===== src/rtl/led_uart_tx.sv =====
// Purpose: watch the processor LED/result word and print each new value on a UART as 8 hex digits + CR LF.
// Latency: a change sampled at edge k drives the start bit after edge k+1 when idle; a frame is 100*DIV cycles.
// Backpressure: one value is buffered while a frame is in flight; newer values replace it and bump w_drop.
`timescale 1ns/1ps
module led_uart_tx #(
  parameter int DIV = 868
) (
  input  logic        w_clk,
  input  logic        w_rst,
  input  logic        w_ce,
  input  logic [31:0] w_din,
  output logic        w_txd,
  output logic        w_busy,
  output logic [7:0]  w_drop
);

  localparam logic [1:0]  S_IDLE    = 2'd0;
  localparam logic [1:0]  S_START   = 2'd1;
  localparam logic [1:0]  S_DATA    = 2'd2;
  localparam logic [1:0]  S_STOP    = 2'd3;
  localparam logic [15:0] BAUD_LAST = 16'(DIV - 1);
  localparam logic [3:0]  LAST_CHAR = 4'd9;

  logic [1:0]  state;
  logic [31:0] last_seen;
  logic [31:0] pend_val;
  logic        pend;
  logic [31:0] frame_word;
  logic [3:0]  char_idx;
  logic [2:0]  bit_idx;
  logic [7:0]  chr;
  logic [15:0] baud;
  logic        txd;
  logic [7:0]  drop;

  logic change;
  logic consume;
  logic baud_done;

  // Map a nibble to its uppercase ASCII hex digit.
  function automatic logic [7:0] hex_ascii(input logic [3:0] n);
    if (n < 4'd10) hex_ascii = 8'h30 + {4'h0, n};
    else           hex_ascii = 8'h37 + {4'h0, n};
  endfunction

  // Character idx of the frame: eight hex digits MSB nibble first, then CR, LF.
  function automatic logic [7:0] frame_char(input logic [31:0] w, input logic [3:0] idx);
    case (idx)
      4'd0:    frame_char = hex_ascii(w[31:28]);
      4'd1:    frame_char = hex_ascii(w[27:24]);
      4'd2:    frame_char = hex_ascii(w[23:20]);
      4'd3:    frame_char = hex_ascii(w[19:16]);
      4'd4:    frame_char = hex_ascii(w[15:12]);
      4'd5:    frame_char = hex_ascii(w[11:8]);
      4'd6:    frame_char = hex_ascii(w[7:4]);
      4'd7:    frame_char = hex_ascii(w[3:0]);
      4'd8:    frame_char = 8'h0D;
      default: frame_char = 8'h0A;
    endcase
  endfunction

  assign change    = w_ce && (w_din != last_seen);
  assign consume   = (state == S_IDLE) && pend;
  assign baud_done = (baud == BAUD_LAST);

  // Change detection and the single-entry pending buffer with saturating drop count.
  always_ff @(posedge w_clk) begin
    if (w_rst) begin
      last_seen <= 32'h0;
      pend_val  <= 32'h0;
      pend      <= 1'b0;
      drop      <= 8'h00;
    end else if (change) begin
      last_seen <= w_din;
      pend_val  <= w_din;
      pend      <= 1'b1;
      // A value still waiting (and not being taken this edge) is lost.
      if (pend && !consume && (drop != 8'hFF)) drop <= drop + 8'd1;
    end else if (consume) begin
      pend <= 1'b0;
    end
  end

  // Transmit FSM: start bit, 8 data bits LSB first, stop bit, chained over 10 chars.
  always_ff @(posedge w_clk) begin
    if (w_rst) begin
      state      <= S_IDLE;
      frame_word <= 32'h0;
      char_idx   <= 4'd0;
      bit_idx    <= 3'd0;
      chr        <= 8'h00;
      baud       <= 16'd0;
      txd        <= 1'b1;
    end else begin
      case (state)
        S_IDLE: begin
          baud <= 16'd0;
          txd  <= 1'b1;
          if (pend) begin
            frame_word <= pend_val;
            char_idx   <= 4'd0;
            chr        <= frame_char(pend_val, 4'd0);
            txd        <= 1'b0;
            state      <= S_START;
          end
        end
        S_START: begin
          if (baud_done) begin
            baud    <= 16'd0;
            bit_idx <= 3'd0;
            txd     <= chr[0];
            chr     <= {1'b0, chr[7:1]};
            state   <= S_DATA;
          end else begin
            baud <= baud + 16'd1;
          end
        end
        S_DATA: begin
          if (baud_done) begin
            baud <= 16'd0;
            if (bit_idx == 3'd7) begin
              txd   <= 1'b1;
              state <= S_STOP;
            end else begin
              bit_idx <= bit_idx + 3'd1;
              txd     <= chr[0];
              chr     <= {1'b0, chr[7:1]};
            end
          end else begin
            baud <= baud + 16'd1;
          end
        end
        default: begin
          if (baud_done) begin
            baud <= 16'd0;
            if (char_idx < LAST_CHAR) begin
              // Next char follows immediately: its start bit replaces this stop bit.
              char_idx <= char_idx + 4'd1;
              chr      <= frame_char(frame_word, char_idx + 4'd1);
              txd      <= 1'b0;
              state    <= S_START;
            end else begin
              state <= S_IDLE;
            end
          end else begin
            baud <= baud + 16'd1;
          end
        end
      endcase
    end
  end

  assign w_txd  = txd;
  assign w_busy = (state != S_IDLE);
  assign w_drop = drop;

endmodule


===== config.mk =====
export PLATFORM = asap7
export DESIGN_NAME = led_uart_tx
export DESIGN_NICKNAME = d
export VERILOG_FILES = /design/src/rtl/led_uart_tx.sv
export SDC_FILE = /design/constraint.sdc
export NUM_CORES = 1
export LEC_CHECK = 0
export BUFFER_PORTS_ARGS = -buffer_cell BUFx2_ASAP7_75t_R
export CAP_MARGIN = 30
export CORE_MARGIN = 1
export CORE_UTILIZATION = 45
export CORNER = BC
export CTS_BUF_LIST = BUFx8_ASAP7_75t_R
export DETAILED_ROUTE_END_ITERATION = 6
export HOLD_SLACK_MARGIN = 8.0
export PLACE_DENSITY_LB_ADDON = 0.3
export SLEW_MARGIN = 10
export SYNTH_ARGS = -nofsm -noshare
export SYNTH_HDL_FRONTEND = slang
export SYNTH_SLANG_ARGS = --single-unit
export TNS_END_PERCENT = 5

===== constraint.sdc =====
# times in ps, capacitances in fF
create_clock -name w_clk -period 490 [get_ports w_clk]
set_input_delay 98 -clock w_clk [delete_from_list [all_inputs] [get_ports w_clk]]
set_output_delay 98 -clock w_clk [all_outputs]
set_load 2 [all_outputs]

==> metrics.md, run 1 <==
| Metric | Value |
|---|---|
| Fillcell total | 924 |
| 1st-iter DRT viols | 122 |
| RSZ-0062 raised after global routing | false |
| Clk_skew | 5.06 ps |
| Worst slew margin | 55.6% |
| CTS tree | done |
| First-pass GRT wire length | 2.86 mm |
| Vias in the first global route | 5821 |
| PostCTS Resize Cnt | 0 |
| Row cnt | 51 |
| Gr usage total | 8.72% |
| Comb power frac | 16.4% |
| PwrDens | 7600 mW/mm2 |
| Worst-margin pin slew | 142 ps |
| Share of layout cells above drive strength 1 | 31.2% |
| Final core utilization | 48.9% |
| Root buf cell | BUFx8 |
| Synth Register Bits | 106 |
| DRC violations left | 0 |
| Min Hold Slack | 38.8 ps |
| Min-delay worst type | reg -> reg |
| Finished Layout Cells | 808 |
| I/O pin cnt | 45 |
| Clk slew on worst S/H paths | 16 ps |
| Final Wtd Congestion | 0.610 |
| Top cell type's share of synthesized area | 35.6% |
| Worst-path maximum fanout | 33 |
| Finish-stage setup viols | 0 |
| Inserted Diodes | 0 |
| Seq/Total Area, Yosys | 35.6% |
| Chip height | 15.9 um |
| Port Buffer Count | 44 |
| Crit path depth | 7 |
| Peak supply drop | 2.22 mV |
| DP Worst Slack | 99.7 ps |
| CTS Hold Bufs | 0 |
| Largest cells by area after synthesis | DFFHQNx1, OA211x2, XNOR2x2, AO21x1, OR3x1 |
| Cells after DPL | 792 |
| Outcome | finished, final reports clean |
| Critical path's slowest cell | OR4x1 |
| Final slew viol count | 0 |
| Internal power | 0.506 mW |
| Drt pass-1 iters | 4 |
| Arrival @ worst endpoint | 381 ps |
| Buffer levels on the longest clock path | 2 |
| Initial core utilization | 45.6% |
| Clk pwr share | 32.2% |
| Post-synth top cells | DFFHQNx1, INVx1, OA211x2 |
| Crit share post-route | 70.6% |
| Area leader, netlist | DFFHQNx1 |
| Most common cell on crit path | OR4x1 |
| Synth Instances | 683 |
| Area growth syn-to-layout | 7.18% |
| Num CTS Buffers | 9 |
| DR WL/cell | 2.20 um |
| Crit path kind | in -> reg |
| Post-DP HPWL | 1.29 mm |
| Fin. Hold Viols | 0 |
| Crit start category | input pin |
| Die footprint | 253 um2 |
| Lkg Pwr | 57.4 nW |
| F_max | 2890 MHz |
| Synth Area per Inst | 0.127 um2 |
| Congestion Overflow GR | 0 |
| Crit path required time | 525 ps |
| Critical-path cell list | BUFx2 > XNOR2x2 > OR4x1 > OR5x1 > OR4x1 > NAND2x2 > OA211x2 |
| H-tree Lvls | 3 |
| Crit path max-delay family | simple AND/OR/NAND/NOR gates |
| Setup TNS | 0 ps |
| Core area | 190 um2 |
| Post-DP Area | 90.0 um2 |
| Total via count in the routed design | 6385 |
| Prevailing post-synth register cell | DFFHQNx1 |
| Routed vias/inst | 7.90 |
| Largest net degree at the start of global routing | 74 |
| Sequential share of power | 51.3% |
| Most common cell in the synthesized netlist | DFFHQNx1 |
| Synth cell types | 39 |
| Remaining antenna violation count | 0 |
| Switching power | 0.202 mW |
| Syn Std Cell Area | 86.9 um2 |
| Final worst slack | 144 ps |
| Nets | 736 |
| Final instance area | 93.1 um2 |
| Overall power | 0.708 mW |
| Maxcap violations | 0 |
| CP Buf/Inv Count | 1 |
| Routed WL | 1.77 mm |
| Critical Path End Type | flip-flop |
| # clock sinks | 106 |
| R2R depth | 6 |
| Worst-skew pair later-pin latency | 46 ps |
| Die W | 15.9 um |
| Syn Nets | 718 |
| Setup bufs post-CTS | 0 |
| Sw Ratio | 28.5% |
| Hold Crit Depth | 1 |
| Crit-path max cell delay | 74 ps |
| Yosys warning total | 1 |
| Fraction of registers with async set/reset | 0% |
| Post-route minimum period | 346 ps |
[kinds of logic after synthesis]
family	synth area share, %
flip-flops	35.6
AND/OR/NAND/NOR	23.0
buffers and inverters	8.20
XOR/XNOR	7.62
AO/OA/AOI/OAI	25.6
[metal layers]
| layer | wire (um) | track usage, % | share of wire (%) | vias up |
|---|---|---|---|---|
| M7 | 0 | 0 | 0 | - |
| M6 | 0 | 0 | 0 | 0 |
| M5 | 30 | 1.55 | 1.7 | 0 |
| M4 | 139 | 2.44 | 7.8 | 28 |
| M3 | 886 | 17.4 | 50 | 349 |
| M2 | 717 | 21.0 | 40 | 3524 |
| M1 | - | - | - | 2484 |
[power groups by stage]
stage	Combinational, mW	Sequential (mW)	Clock, mW
after floorplan	0.102	0.371	0
after global placement	0.115	0.375	0
after detailed placement	0.116	0.375	0
after CTS	0.116	0.364	0.230
after global routing	0.121	0.364	0.240
final	0.116	0.364	0.228
[layout make-up]
class	instances	area, um2	area share (%)
multi-input cells	451	48.9	52.5
flip-flops and latches	106	30.9	33.2
inverters	86	3.76	4.04
repair buffers	47	3.53	3.79
well taps	102	2.97	3.19
clock buffers	9	1.57	1.69
clock inverters	7	1.53	1.64
[flip-flops by register name, indices dropped and copies added (netlist names)]
name / cells
chr: 7
pend_val: 32
bit_idx: 3
char_idx: 4
w_txd: 1
frame_word: 32
state: 2
pend: 1
baud: 16
w_drop: 8
[final timing paths]
check,startpoint,endpoint,slack (ps)
max,w_din[15],pend_val[30],144
max reg2reg,pend_val[31],pend_val[30],163
min reg2reg,bit_idx[2],bit_idx[2],39
min,bit_idx[2],bit_idx[2],39
[placed cells by master, fill, tap and decap left out, types with 3 or more instances in the layout]
cell and n:
BUFx8 9, BUFx2 44, NAND2x1 34, DFFHQNx1 106, XNOR2x1 3, OAI22x1 3, AOI21x1 20, OAI21x1 4
OR2x2 13, AND2x2 12, AO21x1 57, AO221x1 3, AND3x1 39, OA211x2 69, OA21x2 14, OA222x2 3
AOI211x1 3, AO22x1 5, AND4x1 18, OR5x1 10, OR3x1 49, XNOR2x2 36, AND5x1 7, AOI221x1 4
OR4x1 17, NOR2x1 13, INVx1 87
(Power assumes the default switching activity.)
==> inputs of run 2 (changes only) <==
--- a/config.mk
+++ b/config.mk
@@ -5,6 +5,7 @@
 export SDC_FILE = /design/constraint.sdc
 export NUM_CORES = 1
 export LEC_CHECK = 0
+export ABC_AREA = 1
 export BUFFER_PORTS_ARGS = -buffer_cell BUFx2_ASAP7_75t_R
 export CAP_MARGIN = 30
 export CORE_MARGIN = 1
==> constraint.sdc (replaced) <==
# times in ps, capacitances in fF
create_clock -name w_clk -period 290 [get_ports w_clk]
set_input_delay 58 -clock w_clk [delete_from_list [all_inputs] [get_ports w_clk]]
set_output_delay 58 -clock w_clk [all_outputs]
set_load 2 [all_outputs]
==> metrics.md, run 2 <==
| Metric | Value |
|---|---|
| Synth Register Bits | 106 |
| Area growth syn-to-layout | 7.27% |
| Yosys warning total | 1 |
| Prevailing post-synth register cell | DFFHQNx1 |
| RSZ-0062 raised after global routing | false |
| Most common cell in the synthesized netlist | NOR2x1 |
| PostCTS Resize Cnt | 0 |
| Die footprint | 279 um2 |
| Crit-path max cell delay | 46 ps |
| Vias in the first global route | 5663 |
| Largest net degree at the start of global routing | 47 |
| First-pass GRT wire length | 2.53 mm |
| RR Endpoint | pend_val[6] |
| Congestion Overflow GR | 0 |
| R2R depth | 10 |
| I/O pin cnt | 45 |
| Clk_skew | 4.95 ps |
| H-tree Lvls | 3 |
| Fraction of registers with async set/reset | 0% |
| Initial core utilization | 45.5% |
| Clk slew on worst S/H paths | 19 ps |
| Maxcap violations | 0 |
| Top cell type's share of synthesized area | 31.7% |
| Setup TNS | 0 ps |
| Worst-margin pin slew | 117 ps |
| Biggest regs | frame_word: 32 flops, pend_val: 32 flops, baud: 16 flops |
| Crit path depth | 10 |
| Min-delay worst type | in -> reg |
| Crit share post-route | 78.9% |
| Worst-skew pair later-pin latency | 45 ps |
| Overall power | 1.33 mW |
| Gr usage total | 6.73% |
| CP Buf/Inv Count | 2 |
| DR WL/cell | 1.55 um |
| Lkg Pwr | 63.8 nW |
| Share of layout cells above drive strength 1 | 22.4% |
| Chip height | 16.7 um |
| Routed vias/inst | 6.36 |
| 1st-iter DRT viols | 120 |
| Sequential standard cell area | 30.9 um2 |
| Crit path to | pend_val[6] |
| Commonest non-fill, non-tap cell in the layout | NOR2x1 |
| Arrival @ worst endpoint | 267 ps |
| Critical path's slowest cell | DFFHQNx1 |
| Post-synth top cells | NOR2x1, NAND2x1, INVx1 |
| Most frequent cells in the layout | NOR2x1, NAND2x1, INVx1, DFFHQNx1, BUFx2 |
| Port Buffer Count | 44 |
| Root buf cell | BUFx8 |
| Min Hold Slack | 27.7 ps |
| F_max | 4370 MHz |
| Crit path max-delay family | simple AND/OR/NAND/NOR gates |
| Synth Area per Inst | 0.121 um2 |
| PwrDens | 12700 mW/mm2 |
| Syn Nets | 843 |
| Remaining antenna violation count | 0 |
| Final slew viol count | 0 |
| Row cnt | 54 |
| Buffer levels on the longest clock path | 2 |
| Fin. Hold Viols | 0 |
| Synth Instances | 808 |
| CTS Hold Bufs | 0 |
| R2R setup slack | 61 ps |
| Final core utilization | 48.8% |
| Peak supply drop | 3.58 mV |
| Critical-path cell list | XOR2x2 > NAND2x1 > NOR2x1 > NAND2x1 > NOR2x1 > INVx1 > OAI21x1 > BUFx6f > AO21x1 > NOR2x1 |
| Post-route minimum period | 229 ps |
| Setup bufs post-CTS | 0 |
| Final Wtd Congestion | 0.561 |
| Syn Std Cell Area | 97.5 um2 |
| Die W | 16.7 um |
| Crit path required time | 328 ps |
| Reg-to-reg startpoint | pend_val[5] |
| Seq/Total Area, Yosys | 31.7% |
| Drt pass-1 iters | 3 |
| Most common cell on crit path | NOR2x1 |
| Nets | 875 |
| Finish-stage setup viols | 0 |
| Area leader, netlist | DFFHQNx1 |
| Crit path kind | reg -> reg |
| Inserted Diodes | 0 |
| Routed WL | 1.48 mm |
| # clock sinks | 106 |
| Total via count in the routed design | 6061 |
| Area of the multi-input gates | 58.6 um2 |
| Synth cell types | 35 |
| Worst-path maximum fanout | 42 |
| DRC violations left | 0 |
| Largest cells by area after synthesis | DFFHQNx1, NOR2x1, NAND2x1, XOR2x2, INVx1 |
| CTS tree | done |
| Num CTS Buffers | 9 |
| Core area | 214 um2 |
| Post-DP HPWL | 1.13 mm |
| Setup crit start | pend_val[5] |
| Outcome | finished, final reports clean |
| Crit start category | flip-flop |
| Worst slew margin | 63.6% |
| Fillcell total | 1139 |
| Critical Path End Type | flip-flop |
==> run 2: stage by stage <==
step / std cells / instance area [um2] / worst slack, ps
final: 953 / 105 / 61.2
after global routing: 953 / 105 / 57.3
after CTS: 953 / 105 / 68.5
after detailed placement: 937 / 102 / 39.8
after global placement: 937 / 102 / 41.0
after floorplan: 808 / 97.5 / 77.8
==> run 2: tightest hold or removal path: cells and delay by family <==
kind	cells	cell delay, ps
AND/OR/NAND/NOR	2	16
buffers and inverters	1	12
==> run 2: worst min path at each step <==
stage	startpoint	endpoint	depth (start not counted)
finish	w_din[5]	pend_val[5]	3
global route	w_din[8]	pend_val[8]	3
floorplan	bit_idx[2]	bit_idx[2]	1
detailed placement	bit_idx[2]	bit_idx[2]	1
CTS	w_din[21]	pend_val[21]	3
global placement	bit_idx[2]	bit_idx[2]	1
==> run 2: power by group <==
group	switching (mW)	internal (mW)
Clock	0.203	0.183
Sequential	0.0413	0.602
Combinational	0.164	0.139
==> run 2: cells by family (layout without fill, tap and decap cells) <==
group                     count (synthesis)  count (layout)  share of synthesized area, %
xor gates and xnor gates                 52              52                          8.56
and+or+nand+nor                         328             328                          32.2
AOI/OAI and AO/OA                       169             169                          19.3
buffers and inverters                   153             190                          8.21
DFF                                     106             106                          31.7
==> run 2: cell type report <==
type | count | area share [%]
timing repair buffer | 53 | 3.93
tap | 108 | 3.01
clock inverter | 5 | 0.432
inverter | 121 | 5.16
sequential | 106 | 29.6
multi-input combinational | 549 | 56.1
clock buffer | 11 | 1.84
==> run 2: routing by layer <==
metal / track usage, % / vias up / routed length (um)
M1: - / 2632 / -
M2: 16.7 / 3245 / 672
M3: 12.6 / 150 / 689
M4: 1.97 / 34 / 86
M5: 1.63 / 0 / 29
M6: 0 / 0 / 0
M7: 0 / - / 0
==> inputs of run 3 (changes only) <==
==> constraint.sdc (replaced) <==
# times in ps, capacitances in fF
create_clock -name w_clk -period 195 [get_ports w_clk]
set_input_delay 39 -clock w_clk [delete_from_list [all_inputs] [get_ports w_clk]]
set_output_delay 39 -clock w_clk [all_outputs]
set_load 2 [all_outputs]
==> metrics.md, run 3 (same netlist as run 2, synthesis figures left out) <==
| Metric | Value |
|---|---|
| Outcome | finished, violations left |
| Failing checks | setup timing |
| R2R setup slack | -8 ps |
| Worst-skew pair later-pin latency | 45 ps |
| Most frequent cells in the layout | NOR2x1, BUFx3, NAND2x1, INVx1, DFFHQNx1 |
| Chip height | 16.7 um |
| Hold Crit Depth | 3 |
| Congestion Overflow GR | 0 |
| Gr usage total | 7.49% |
| Internal power | 1.41 mW |
| Die footprint | 279 um2 |
| Reg-to-reg startpoint | pend_val[7] |
| Nets | 1014 |
| DR WL/cell | 1.53 um |
| Crit share post-route | 104% |
| Sw Ratio | 31.2% |
| Num CTS Buffers | 9 |
| I/O pin cnt | 45 |
| Min Hold Slack | 10.0 ps |
| Arrival @ worst endpoint | 238 ps |
| Routed WL | 1.67 mm |
| PwrDens | 17300 mW/mm2 |
| Clk slew on worst S/H paths | 18 ps |
| # clock sinks | 106 |
| Commonest non-fill, non-tap cell in the layout | NOR2x1 |
| 1st-iter DRT viols | 119 |
| Remaining antenna violation count | 0 |
| RR Endpoint | pend_val[3] |
| F_max | 4930 MHz |
| H-tree Lvls | 3 |
| Port Buffer Count | 44 |
| Initial core utilization | 45.5% |
| Comb power frac | 27.3% |
| Worst-path maximum fanout | 12 |
| Switching power | 0.641 mW |
| Routed vias/inst | 6.10 |
| Peak supply drop | 8.25 mV |
| Area growth syn-to-layout | 21.7% |
| Final core utilization | 55.4% |
| Critical Path End Type | flip-flop |
| Final worst slack | -7.93 ps |
| Fin. Hold Viols | 0 |
| Min-delay worst type | in -> reg |
| Inserted Diodes | 0 |
| Core area | 214 um2 |
| Crit path required time | 230 ps |
| Worst slew margin | 65.5% |
| Largest net degree at the start of global routing | 47 |
| CTS tree | done |
| DRC violations left | 0 |
| Root buf cell | BUFx8 |
| Vias in the first global route | 6267 |
| Finish-stage setup viols | 41 |
| RSZ-0062 raised after global routing | true |
| Row cnt | 54 |
| Crit path kind | reg -> reg |
| Sequential share of power | 46.0% |
| Post-route minimum period | 203 ps |
| Biggest regs | frame_word: 32 flops, pend_val: 32 flops, baud: 16 flops |
| Crit start category | flip-flop |
| Worst-margin pin slew | 110 ps |
| Total via count in the routed design | 6654 |
| First-pass GRT wire length | 2.80 mm |
| Clk pwr share | 26.6% |
| Worst Hold Path EP | pend_val[19] |
| Drt pass-1 iters | 3 |
| Overall power | 2.05 mW |
| Buffer levels on the longest clock path | 2 |
| Lkg Pwr | 79.4 nW |
| Die W | 16.7 um |
| Share of layout cells above drive strength 1 | 33.9% |
| Post-DP HPWL | 1.28 mm |
| Final Wtd Congestion | 0.541 |
| Maxcap violations | 0 |
| Worst hold path startpoint | w_din[19] |
| R2R depth | 11 |
| Clk_skew | 4.37 ps |
| Final slew viol count | 0 |
run 3: worst max path at each step:
stage / start / endpoint / cells past startpoint / slack (ps)
2_1_floorplan: char_idx[2] / chr[1] / 9 / -3
3_3_place_gp: w_din[1] / pend_val[5] / 11 / -25
3_5_place_dp: w_din[1] / pend_val[8] / 11 / -27
4_1_cts: pend_val[4] / pend_val[3] / 11 / -8
5_1_grt: pend_val[6] / pend_val[3] / 11 / -14
6_report: pend_val[7] / pend_val[3] / 11 / -8
run 3: routing by layer:
layer / up-vias / track usage (%) / wire (um) / share of wire [%]
M1: 2908 / - / - / -
M2: 3517 / 17.7 / 733 / 44
M3: 195 / 15.1 / 805 / 48
M4: 34 / 1.68 / 89 / 5.3
M5: 0 / 1.95 / 37 / 2.2
M6: 0 / 0 / 0 / 0
M7: - / 0 / 0 / 0
run 3: timing repair:
item	4_1_cts	5_1_grt
resized for setup	21	4
endpoints found under the setup margin	43	53
hold buffers	0	2
pin swaps	26	20
cloned	5	0
setup buffers	3	0
endpoints found under the hold margin	0	2
run 3: critical path: stages (launching register included):
cell and delay [ps]:
DFFHQNx1 43, XOR2x2 28, NAND2x1 7, NOR2x1 10, NAND2x1 8, NOR2x1 12, INVx1 9, OAI21x1 15
BUFx3 21, BUFx6f 20, NOR2x1 10, NOR2x1 8
run 3: layout make-up:
cell class | count | area [um2]
clock inverters | 6 | 1.21
inverters | 121 | 5.39
multi-input cells | 549 | 58.9
flip-flops and latches | 106 | 30.9
clock buffers | 9 | 1.57
fillers | 1188 | 95.5
repair buffers | 192 | 17.5
well taps | 108 | 3.15
run 3: stage by stage:
stage	instances	cell area (um2)	setup TNS (ps)	worst slack, ps
6_report	1091	119	-214	-7.93
5_1_grt	1091	119	-500	-13.9
4_1_cts	1089	118	-197	-8.27
3_5_place_dp	1066	114	-807	-27.5
3_3_place_gp	1066	114	-737	-24.7
2_1_floorplan	808	97.8	-9.17	-2.87
run 3: power by group through the flow:
stage               registers, mW  clock network [mW]  logic, mW
global route                0.950               0.579      0.589
detailed placement          0.974                   0      0.550
global placement            0.974                   0      0.548
finish                      0.946               0.547      0.562
floorplan                   0.977                   0      0.405
CTS                         0.947               0.558      0.563
